==> src/rtl/uart_frame_rx.sv <==
// Command-frame reader: hunts for SYNC, shifts in payload chars, checks the XOR checksum,
// enforces inter-character timeout and hands one command word per good frame over valid/ready.
module uart_frame_rx #(
    parameter int unsigned     BITS       = 8,
    parameter int unsigned     WORD_CHARS = 4,
    parameter logic [BITS-1:0] SYNC       = 8'hA5,
    parameter int unsigned     TIMEOUT    = 50000,
    parameter int unsigned     TO_WIDTH   = $clog2(TIMEOUT)
) (
    input  logic                       clk,
    input  logic                       rst,
    input  logic [BITS-1:0]            rx_data,
    input  logic                       rx_data_fresh,
    output logic [BITS*WORD_CHARS-1:0] cmd_word,
    output logic                       cmd_valid,
    input  logic                       cmd_ready,
    output logic                       chk_err,
    output logic                       timeout_err,
    output logic                       overrun_err
);

    localparam int unsigned W    = BITS * WORD_CHARS;
    localparam int unsigned IdxW = (WORD_CHARS > 1) ? $clog2(WORD_CHARS) : 1;

    localparam logic [IdxW-1:0]     IdxLast = IdxW'(WORD_CHARS - 1);
    localparam logic [TO_WIDTH-1:0] ToLast  = TO_WIDTH'(TIMEOUT - 1);

    typedef enum logic [1:0] {
        StHunt,
        StPayload,
        StCheck
    } state_e;

    state_e              state_q;
    logic [IdxW-1:0]     idx_q;
    logic [BITS-1:0]     acc_q;
    logic [W-1:0]        shadow_q;
    logic [TO_WIDTH-1:0] to_cnt_q;

    always_ff @(posedge clk or negedge rst) begin
        if (!rst) begin
            state_q     <= StHunt;
            idx_q       <= '0;
            acc_q       <= '0;
            shadow_q    <= '0;
            to_cnt_q    <= '0;
            cmd_word    <= '0;
            cmd_valid   <= 1'b0;
            chk_err     <= 1'b0;
            timeout_err <= 1'b0;
            overrun_err <= 1'b0;
        end else begin
            chk_err     <= 1'b0;
            timeout_err <= 1'b0;
            overrun_err <= 1'b0;

            // Consumer transfer; a reload in the CHECK branch below overrides this clear.
            if (cmd_valid && cmd_ready) begin
                cmd_valid <= 1'b0;
            end

            unique case (state_q)
                StHunt: begin
                    to_cnt_q <= '0;
                    if (rx_data_fresh && rx_data == SYNC) begin
                        state_q <= StPayload;
                        idx_q   <= '0;
                        acc_q   <= '0;
                    end
                end

                StPayload: begin
                    if (rx_data_fresh) begin
                        to_cnt_q <= '0;
                        shadow_q <= (shadow_q << BITS) | W'(rx_data);
                        acc_q    <= acc_q ^ rx_data;
                        idx_q    <= idx_q + 1'b1;
                        if (idx_q == IdxLast) begin
                            state_q <= StCheck;
                        end
                    end else if (to_cnt_q == ToLast) begin
                        state_q     <= StHunt;
                        timeout_err <= 1'b1;
                        to_cnt_q    <= '0;
                    end else begin
                        to_cnt_q <= to_cnt_q + 1'b1;
                    end
                end

                StCheck: begin
                    if (rx_data_fresh) begin
                        state_q  <= StHunt;
                        to_cnt_q <= '0;
                        if (rx_data == acc_q) begin
                            if (!cmd_valid || cmd_ready) begin
                                cmd_word  <= shadow_q;
                                cmd_valid <= 1'b1;
                            end else begin
                                overrun_err <= 1'b1;
                            end
                        end else begin
                            chk_err <= 1'b1;
                        end
                    end else if (to_cnt_q == ToLast) begin
                        state_q     <= StHunt;
                        timeout_err <= 1'b1;
                        to_cnt_q    <= '0;
                    end else begin
                        to_cnt_q <= to_cnt_q + 1'b1;
                    end
                end

                default: state_q <= StHunt;
            endcase
        end
    end

endmodule

==> config.mk <==
export PLATFORM = asap7
export DESIGN_NAME = uart_frame_rx
export DESIGN_NICKNAME = d
export VERILOG_FILES = /design/src/rtl/uart_frame_rx.sv
export SDC_FILE = /design/constraint.sdc
export NUM_CORES = 1
export LEC_CHECK = 0
export ABC_AREA = 1
export BUFFER_PORTS_ARGS = -buffer_cell BUFx4_ASAP7_75t_R
export CAP_MARGIN = 20
export CORE_UTILIZATION = 45
export CORNER = BC
export CTS_CLUSTER_DIAMETER = 10
export DETAILED_ROUTE_END_ITERATION = 7
export MAX_ROUTING_LAYER = M5
export SYNTH_ARGS = -nofsm -noshare
export SYNTH_HDL_FRONTEND = slang
export SYNTH_SLANG_ARGS = --single-unit
export TNS_END_PERCENT = 30
==> constraint.sdc <==
# times in ps, capacitances in fF
create_clock -name clk -period 452 [get_ports clk]
set_input_delay 22.6 -clock clk [delete_from_list [all_inputs] [get_ports clk]]
set_output_delay 22.6 -clock clk [all_outputs]
set_load 1 [all_outputs]
## Yosys cells after proc, flatten, opt, wreduce, memory -nomap -nowiden

Index checks and enable logic that the tools add are counted.

- Register bits: 96
- Input port bits: 12
- Output and inout port bits: 36
- Logic and storage cells: 65

- $add $sub $neg: 2
- Equal/unequal tests: 9
- Multiplexer cells: 30
- Bitwise logic cells: 2
- Reductions and logical operators: 12

Operator list:

| kind | count |
|---|---|
| 16-bit 2-to-1 mux | 2 |
| 32-bit by 8-bit OR with 32-bit output | 1 |
| 16-bit case mux with 2 select lines | 1 |
| 16-bit by 1-bit adder with 16-bit output, second input constant | 1 |
| 16-bit equality test, second input constant | 1 |
| 8-bit 2-to-1 mux | 2 |
| 8-bit case mux with 2 select lines | 1 |
| 1-bit 2-to-1 mux | 15 |
| 2-bit 2-to-1 mux | 7 |
| 8-bit equality test | 1 |
| 8-bit equality test, second input constant | 1 |
| 8-bit XOR | 1 |
| 2-bit case mux with 3 select lines | 1 |
| 2-bit equality test, second input constant | 2 |
| 2-bit != test, second input constant | 2 |
| 2-bit case mux with 2 select lines | 1 |
| 2-bit AND reduction | 2 |
| 4-bit AND reduction | 1 |
| 2-bit nonzero test | 2 |
| 3-bit != test, second input constant | 1 |
| 3-bit AND reduction | 1 |
| 2-bit by 1-bit adder with 2-bit output, second input constant | 1 |
| 2-bit by 1-bit equality test with 1-bit output, second input constant | 1 |
| 1-bit logical AND | 2 |
| other kinds (4) | 4 |

## Longest topological paths before layout

Gate-level depths: netlist of run 1.

- Word-level depth: 6
- Mapped depth: 8
- Gate-level depth less buffers: 7

## Worst setup path after synthesis of run 1

No wires, ideal clock.

- Kind: register -> register
- From: register acc_q[4]
- To: register cmd_word[0]
- Library setup time: 14.9 ps
- Data arrival time: 171.8 ps
- Data required time: 437.1 ps
- Setup slack: 265.3 ps
- Cell stages (with the launch flop): 8
- Buffers on the path: 1
- Clock period less this slack: 186.7 ps
- Cell sequence: DFFASRHQNx1 > XOR2x2 > NAND2x2 > NOR2x2 > NAND3x2 > BUFx12f > NOR3x2 > NOR2x2

- Cells in the longest elaborated chain, start to end: 2

Ends and longest elaborated chain:

| item | RTL line | source |
|---|---|---|
| start, declared | 36 | `logic [BITS-1:0] acc_q;` |
| start signal, assigned | 76 | `acc_q <= acc_q ^ rx_data;` |
| 8-bit equality test | 94 | `if (rx_data == acc_q) begin` |
| 4-bit AND reduction (no source line) | - |  |
| end signal, assigned | 96 | `cmd_word <= shadow_q;` |
| end, declared | 14 | `output logic [BITS*WORD_CHARS-1:0] cmd_word,` |

Every way passes these cells.
A chain may end at the register's enable or synchronous reset.

## Worst setup path in the final report of run 1

- From: register acc_q[4]
- To: register cmd_word[31]

Same word-level chain as after synthesis.

==> run metrics, run 1 <==
CTS tree built; multi-input combinational cell area 39.5 µm²; Root Driver BUFx4; Worst EP arrival 299 ps; type of origin of the critical path flop; Max Slew Vio Count 0; GRT Total Usage 9.06%; Total Power 0.000810 W; hold crit path type input pin to flop; Bufs on Longest Clock Path 2; Core ar. 183 µm²; Worst Skew 2.94 ps; Max-Slew Margin vs Limit 32.4%; Post-CTS Resized 0; Tmin final 263 ps; Area contributors post-synth DFFASRHQNx1 44%, NOR2x1 6.9%, NOR2x2 6.5%; reg2reg setup slack 189 ps; Fillers 973; Core Util, Final 51.4%; Fin. Hold Viols 0; hold_sp rx_data[6]; via count 4701; Yosys warning total 1; port bufs 47; HPWL after DPL 947 µm; Cells after Synth 535; Vert. Die Dim 15.6 µm; routability cong. 0.573; initial core utilization 45.4%; top_reg_cell synth DFFASRHQNx1; detailed-route DRC error count 0; Clock transition at path regs 20 ps; drt total wl 1310 µm; Synth area leader DFFASRHQNx1; Avg Cell Area, Syn 0.155 µm²; RSZ-0062 raised after global routing false; I/O pin total 48; maximum capacitance violations 0; area grow syn2layout 13.2%; FF+latch area 36.4 µm²; crit-path max FO 19; Cell variety after synth 30; endpoints failing setup 0; P per Cell Area 8610 nW/µm²; Max Clock Freq 3800 MHz; Synth top area share 43.8%; vias per cell 6.06; die width 15.6 µm; Sink Count 96; TritonRoute pass-1 iters 4; layout cell share with drive strength beyond 1 24.4%; H-tree depth reported by CTS 3; status complete, no violations; VDD IR max 0.00272 V; worst endpoint required time 487 ps; wire per inst 1.69 µm; Worst Setup End Kind flop; worst r2r src acc_q[4]; Crit Path Class flop to flop; Skew-Pair Late Insertion Delay 49 ps; cells on worst reg2reg path 7; DRT iter0 DRCs 118; Mapped Area 83.1 µm²; total gr overflow 0; post-synthesis register bit count 96; first-pass GRT wire length 2210 µm; pin count of the biggest net entering global routing 97; asr flop ratio synth 100%; Worst Hold Slack 3.47 ps; worst slew pin tran 216 ps; hold depth 3; R2R Path End cmd_word[31]; part of the cycle the worst path needs 58.3%; Hold Path End shadow_q[6]; nets 684; vias in the first global route 4494; sequential share of the synthesized area 43.8%; Final ANT Viol Nets 0; Rows 50; Die Area 243 µm²; # diodes 0; Post-Route Setup TNS 0 ps; CTS Buf Count 9; Leak 44.2 nW
per-layer routing:
metal  part of all wire [%]  GRT usage, %  wire (µm)
M2                       38          15.5        498
M3                       53          14.4        694
M4                      5.6          1.58         74
M5                      3.5          2.48         46
M6                        0             -          0
M7                        0             -          0
state kept, by name (all words and copies together), names as in the netlist:
name         cells
acc_q            8
chk_err          1
cmd_valid        1
cmd_word        32
idx_q            2
overrun_err      1
shadow_q        32
state_q          2
timeout_err      1
to_cnt_q        16
area by class of cell:
class	count	area share [%]
Sequential cell	96	38.7
Clock inverter	2	0.155
Tap cell	100	3.10
Timing Repair Buffer	52	5.61
Multi-Input combinational cell	324	42.0
Tie cell	96	4.46
Clock buffer	13	1.63
Inverter	93	4.39
metrics by stage:
step	instances	area, µm²	setup WS [ps]
floorplan	630	87.2	265
global placement	760	92.3	198
detailed placement	760	92.3	193
CTS	775	94.0	189
global route	776	94.1	177
finish	776	94.1	189
power by group:
group          switching, W  leakage (nW)  internal, W
logic              0.000167          33.0     0.000111
registers         0.0000482          9.86     0.000293
clock network      0.000106          1.33    0.0000854
timing repair:
item                                   in CTS  in global routing
setup buffers                               0                  0
hold buffers                                0                  1
endpoints found under the hold margin       0                  3
cell usage after synthesis, drive strengths merged, types with 5 or more instances:
library cell / instances
OAI22: 8
DFFASRHQN: 96
NAND2: 28
INV: 93
OAI21: 7
AO21: 35
XOR2: 17
NOR2: 103
AND2: 12
AOI21: 36
BUF: 21
AND3: 16
NAND3: 12
OA21: 5
NOR3: 37
cell usage in the layout, fill, tap and decap left out:
| master | synthesis | routed |
|---|---|---|
| BUFx12 | 0 | 2 |
| OAI21x1 | 7 | 7 |
| AND2x2 | 12 | 12 |
| OAI22x1 | 8 | 8 |
| AND3x4 | 1 | 1 |
| AO21x1 | 35 | 35 |
| NAND3x1 | 11 | 11 |
| XNOR2x2 | 4 | 4 |
| BUFx4 | 0 | 56 |
| NAND2x1 | 22 | 22 |
| BUFx6f | 1 | 1 |
| BUFx3 | 1 | 3 |
| AND3x1 | 15 | 15 |
| INVx1 | 89 | 89 |
| DFFASRHQNx1 | 96 | 96 |
| TIEHIx1 | 1 | 96 |
| OA21x2 | 5 | 5 |
| AOI21x1 | 36 | 36 |
| NOR2x2 | 37 | 37 |
| NOR3x2 | 11 | 11 |
| NAND2x2 | 6 | 6 |
| INVx3 | 0 | 2 |
| BUFx2 | 11 | 3 |
| INVx2 | 4 | 4 |
| OR3x1 | 1 | 1 |
| NAND3x2 | 1 | 1 |
| NOR2x1 | 66 | 66 |
| XOR2x2 | 17 | 17 |
| AND4x1 | 3 | 3 |
| NOR3x1 | 26 | 26 |
worst max-delay path by stage:
stage,slack [ps],cells past startpoint,startpoint,to
finish,189,7,acc_q[4],cmd_word[31]
detailed placement,193,7,acc_q[4],cmd_word[31]
CTS,189,7,acc_q[4],cmd_word[31]
global route,177,7,acc_q[4],cmd_word[31]
global placement,198,7,acc_q[4],cmd_word[22]
floorplan,265,7,acc_q[4],cmd_word[0]
critical path, stage by stage (launching register included):
cell and delay (ps):
DFFASRHQNx1 54, XOR2x2 31, NAND2x2 12, NOR2x2 11
NAND3x2 63, BUFx6f 39, NOR3x1 18, NOR2x2 10
kinds of logic (layout without fill, tap and decap cells):
kind of cell	after synthesis	in the layout	share of synthesized area (%)
AOI/OAI and AO/OA	91	91	11.7
xor gates and xnor gates	21	21	4.05
buffers and inverters	114	160	8.63
DFF	96	96	43.8
other	1	96	0.0526
and+or+nand+nor	212	212	31.7
No activity file was read; power rests on OpenSTA's default activity.
==> inputs of run 2 (changes only) <==
clock period = 270 ps   (was 452 ps; I/O delays follow)
==> run 2 against run 1 <==
- the run now ends with hold timing unresolved
- sequential power is 67% higher
- non-clock buffer count up 20
- die area is the same
- first-iteration DRC count increased by 3.4%
- wire length down 0.61%
- utilization increased by 1.1 points
- worst hold slack got worse by 3.9 ps
- clock power is 89% higher
- power grew 74%
- clock skew rose by 0.52 ps
- sequential share of layout area fell by 0.83 points
- via count up 0.66%
- largest cell class unchanged
==> run metrics, run 2 (synthesis results as in run 1) <==
layout cell share with drive strength beyond 1 26.7% (+2.3 points); TritonRoute pass-1 iters 4 (unchanged); endpoints failing setup 0 (unchanged); crit-path leading delay family simple AND/OR/NAND/NOR gates; Worst Setup End Kind flop; Max-Slew Margin vs Limit 16.9% (-15 points); wire per inst 1.64 µm (-3.2%); Crit path largest cell delay 54 ps (-9 ps); failing checks hold timing; port bufs 47 (unchanged); DRT iter0 DRCs 122 (+3.4%); maximum capacitance violations 0 (unchanged); Slowest cell on crit path DFFASRHQNx1; Cells after DPL 766 (+0.79%); type of origin of the critical path flop; Worst Skew 3.46 ps (+0.519 ps); WL M4 60 µm (-19%); hold crit path type input pin to async pin; I/O pin total 48 (unchanged); Fin. Hold Viols 1 (+1); Root Driver BUFx4; routability cong. 0.569 (-0.61%); first-pass GRT wire length 2210 µm (unchanged); VDD IR max 0.00448 V (+65%); Post-CTS Resized 0 (unchanged); Final ANT Viol Nets 0 (unchanged); total gr overflow 0 (unchanged); Rows 50 (unchanged); nets 704 (+2.9%); GRT Total Usage 9.03% (-0.033 points); pre-CTS WS 57.7 ps (-135 ps); Worst EP arrival 255 ps (-44 ps); part of the cycle the worst path needs 81.3% (+23 points); Die Area 243 µm² (unchanged); most frequent cells in the layout 96 x DFFASRHQNx1, 96 x TIEHIx1, 89 x INVx1; worst slew pin tran 266 ps (+49.5 ps); Max Clock Freq 4550 MHz (+20%); Buffers & Inverters on Critical Path 1 (unchanged); M2 WL 496 µm (-0.40%); Skew-Pair Late Insertion Delay 49 ps (about the same); P per Cell Area 14700 nW/µm² (+70%); Vert. Die Dim 15.6 µm (unchanged); worst endpoint required time 305 ps (-182 ps); RSZ-0062 raised after global routing false; vias per cell 5.94 (-2.0%); status finished, violations left; detailed-route DRC error count 0 (unchanged); Worst Hold Slack -0.384 ps (-3.85 ps); Clock transition at path regs 22 ps (+2 ps); M3 wire length 706 µm (+1.7%); via count 4732 (+0.66%); Crit Path Class flop to flop; CTS tree built; area grow syn2layout 15.7%; Post-Route Setup TNS 0 ps (unchanged); Bufs on Longest Clock Path 2 (unchanged); top flop regs cmd_word (32), shadow_q (32), to_cnt_q (16); Sink Count 96 (unchanged); CTS Buf Count 9 (unchanged); Core ar. 183 µm² (unchanged); crit-path max FO 18 (-1); die width 15.6 µm (unchanged); # diodes 0 (unchanged); drt total wl 1310 µm (-0.61%); non-filler instance count after layout 797 (+2.7%); Max Slew Vio Count 0 (unchanged); HPWL after DPL 964 µm (+1.9%); H-tree depth reported by CTS 3 (unchanged); setup ws final 50.4 ps (-138 ps); initial core utilization 45.4% (unchanged); pin count of the biggest net entering global routing 97 (unchanged); most frequent CP cell NOR2x2; Tmin final 220 ps (-43.8 ps); Leak 46.4 nW (+4.9%); vias in the first global route 4586 (+2.0%); critical path cell sequence XOR2x2 > NAND2x2 > NOR2x2 > NAND3x2 > BUFx6f > NOR3x1 > NOR2x2
[run 2: power by group]
group	switching, W	total (W)	internal [W]
logic	0.000287	0.000478	0.000191
clock network	0.000183	0.000361	0.000177
registers	0.0000798	0.000570	0.000490
[run 2: final timing paths]
kind | from | endpoint | slack, ps | cells after the start
worst max-delay path | acc_q[4] | cmd_word[12] | 50 | 7
worst min-delay path | rst | cmd_word[24] | -0.4 | 3
worst max register to register | acc_q[4] | cmd_word[12] | 50 | 7
worst min register to register | acc_q[6] | acc_q[6] | 39 | 1
max in group asynchronous | rst | to_cnt_q[13] | 192 | 3
min in group clk | cmd_ready | cmd_word[11] | 6 | 4
[run 2: per-layer routing]
layer | track usage (%) | part of all wire, % | vias up
M7 | - | 0 | -
M6 | - | 0 | 0
M5 | 2.23 | 3.2 | 0
M4 | 1.34 | 4.6 | 41
M3 | 15.2 | 54 | 145
M2 | 14.9 | 38 | 2675
M1 | - | - | 1871
[run 2: layout make-up]
| type | instances | area (µm²) |
|---|---|---|
| Fill cell | 947 | 86.8 |
| Multi-Input combinational cell | 324 | 39.5 |
| Sequential cell | 96 | 36.4 |
| Timing Repair Buffer | 72 | 7.00 |
| Tie cell | 96 | 4.20 |
| Inverter | 93 | 4.13 |
| Tap cell | 100 | 2.92 |
| Clock buffer | 13 | 1.79 |
| Clock inverter | 3 | 0.233 |
[run 2: per-stage QoR]
step                      hold slack [ps]  total power [W]  util, %  instance area, µm²
final                              -0.384          0.00141     52.5                96.1
after global routing                 3.31          0.00146     52.5                96.1
after CTS                            4.16          0.00142     52.5                96.1
after detailed placement             39.0          0.00105     50.8                93.0
after global placement               38.9          0.00105     50.8                93.0
after floorplan                     -3.40         0.000995        -                87.2
[run 2: worst reg2reg max path: stages (launching register included)]
cell and delay [ps]:
DFFASRHQNx1 54, XOR2x2 31, NAND2x2 13, NOR2x2 11
NAND3x2 23, BUFx6f 33, NOR3x1 32, NOR2x2 9
[run 2: timing repair]
action / in CTS / in global routing
hold endpoints to repair: 19 / 2
hold buffers: 14 / 1
setup buffers: 0 / 0
==> inputs of run 3 (changes only) <==
clock period = 210 ps   (was 270 ps; I/O delays follow)
==> run 3 against run 2 <==
- the run now ends clean
- power up 31%
- utilization up 1.0 points
- global-route usage up 0.19 points
- worst setup slack worse by 46 ps
- clock-buffer cell count unchanged
- combinational power up 40%
- critical path depth unchanged
- sequential power up 27%
- largest power group unchanged
==> run metrics, run 3 (synthesis results as in run 1) <==
detailed-route DRC error count 0 (unchanged); Core ar. 183 µm² (unchanged); die width 15.6 µm (unchanged); setup ws final 4.68 ps (-45.7 ps); hold crit path type input pin to flop; Tmin final 205 ps (-14.3 ps); CTS tree built; part of the cycle the worst path needs 97.8% (+16 points); RSZ-0062 raised after global routing false; nets 720 (+2.3%); worst endpoint required time 245 ps (-60 ps); Post-Route Setup TNS 0 ps (unchanged); maximum capacitance violations 0 (unchanged); Leak 48.9 nW (+5.4%); layout cell share with drive strength beyond 1 28.3% (+1.6 points); via count 4773 (+0.87%); Final ANT Viol Nets 0 (unchanged); Worst Setup End Kind flop; Bufs on Longest Clock Path 2 (unchanged); Root Driver BUFx4; Worst EP arrival 240 ps (-14 ps); Total Power 0.00185 W (+31%); port bufs 47 (unchanged); total gr overflow 0 (unchanged); first-pass GRT wire length 2240 µm (+1.5%); most frequent cells in the layout 96 x DFFASRHQNx1, 96 x TIEHIx1, 89 x INVx1; cells on worst reg2reg path 7 (unchanged); pin count of the biggest net entering global routing 59 (-39%); Clock transition at path regs 21 ps (about the same); vias per cell 5.87 (-1.1%); GRT Total Usage 9.22% (+0.19 points); routability cong. 0.582 (+2.2%); area grow syn2layout 18.0%; Max Slew Vio Count 0 (unchanged); Max Clock Freq 4870 MHz (+6.9%); wire per inst 1.62 µm (-0.92%); status complete, no violations; type of origin of the critical path flop; worst slew pin tran 190 ps (-75.6 ps); CTS Buf Count 9 (unchanged); Rows 50 (unchanged); pre-CTS WS 12.9 ps (-44.9 ps); Worst Hold Slack 3.30 ps (+3.69 ps); Fin. Hold Viols 0 (-1); # diodes 0 (unchanged); Die Area 243 µm² (unchanged); vias in the first global route 4643 (+1.2%); HPWL after DPL 992 µm (+2.8%); TritonRoute pass-1 iters 4 (unchanged); hold depth 4; DRT iter0 DRCs 96 (-21%); H-tree depth reported by CTS 3 (unchanged); I/O pin total 48 (unchanged); drt total wl 1320 µm (+1.1%); initial core utilization 45.4% (unchanged); Vert. Die Dim 15.6 µm (unchanged); Crit Path Class flop to flop; Skew-Pair Late Insertion Delay 49 ps (about the same); VDD IR max 0.00585 V (+31%); Sink Count 96 (unchanged); Worst Skew 3.34 ps (-0.125 ps); top flop regs cmd_word (32), shadow_q (32), to_cnt_q (16); P per Cell Area 18800 nW/µm² (+29%); endpoints failing setup 0 (unchanged); crit-path max FO 19 (+1); Max-Slew Margin vs Limit 40.5% (+24 points)
run 3: changes by cell type in the layout (fill, tap and decap cells not counted), sizes merged:
cell  before  now
BUF       85  101
run 3: where the power goes:
part | leakage [nW] | switching, W | internal (W) | total (W)
logic | 37.4 | 0.000384 | 0.000286 | 0.000670
registers | 9.86 | 0.0000930 | 0.000630 | 0.000723
clock network | 1.63 | 0.000236 | 0.000218 | 0.000454
run 3: routing by layer:
| layer | up-vias | wire length [µm] | GRT usage, % |
|---|---|---|---|
| M6 | 0 | 0 | - |
| M7 | - | 0 | - |
| M3 | 132 | 714 | 15.3 |
| M1 | 1903 | - | - |
| M4 | 45 | 57 | 1.35 |
| M5 | 0 | 42 | 2.24 |
| M2 | 2693 | 506 | 15.5 |
run 3: cell type report:
cell class	count	area, µm²
Fill cell	967	85.0
Multi-Input combinational cell	324	39.5
Sequential cell	96	36.4
Timing Repair Buffer	88	8.91
Tie cell	96	4.20
Inverter	93	4.13
Tap cell	100	2.92
Clock buffer	13	1.74
Clock inverter	3	0.248
run 3: what timing repair did:
item	4_1_cts	5_1_grt
setup endpoints to repair	0	14
setup buffers	0	3
hold endpoints to repair	71	1
gates resized for setup	0	0
hold buffers	19	1
run 3: worst paths after layout:
path	end	slack, ps	start
max in group asynchronous	to_cnt_q[5]	119	rst
max	cmd_word[15]	5	acc_q[5]
max reg2reg	cmd_word[15]	5	acc_q[5]
min	cmd_word[18]	3	cmd_ready
min in group asynchronous	cmd_word[13]	12	rst
min reg2reg	acc_q[6]	39	acc_q[6]
run 3: per-stage QoR:
stage / util (%) / instances / instance area [µm²]
2_1_floorplan: - / 630 / 87.2
3_3_place_gp: 51.5 / 774 / 94.2
3_5_place_dp: 51.5 / 774 / 94.2
4_1_cts: 53.3 / 809 / 97.6
5_1_grt: 53.6 / 813 / 98.0
6_report: 53.6 / 813 / 98.0
run 3: worst max-delay path, stage by stage (launching register included):
cell and delay, ps:
DFFASRHQNx1 50, XOR2x2 30, NAND2x2 13, NOR2x2 11, NAND3x2 12, BUFx6f 26, NOR3x1 23, NOR2x2 8
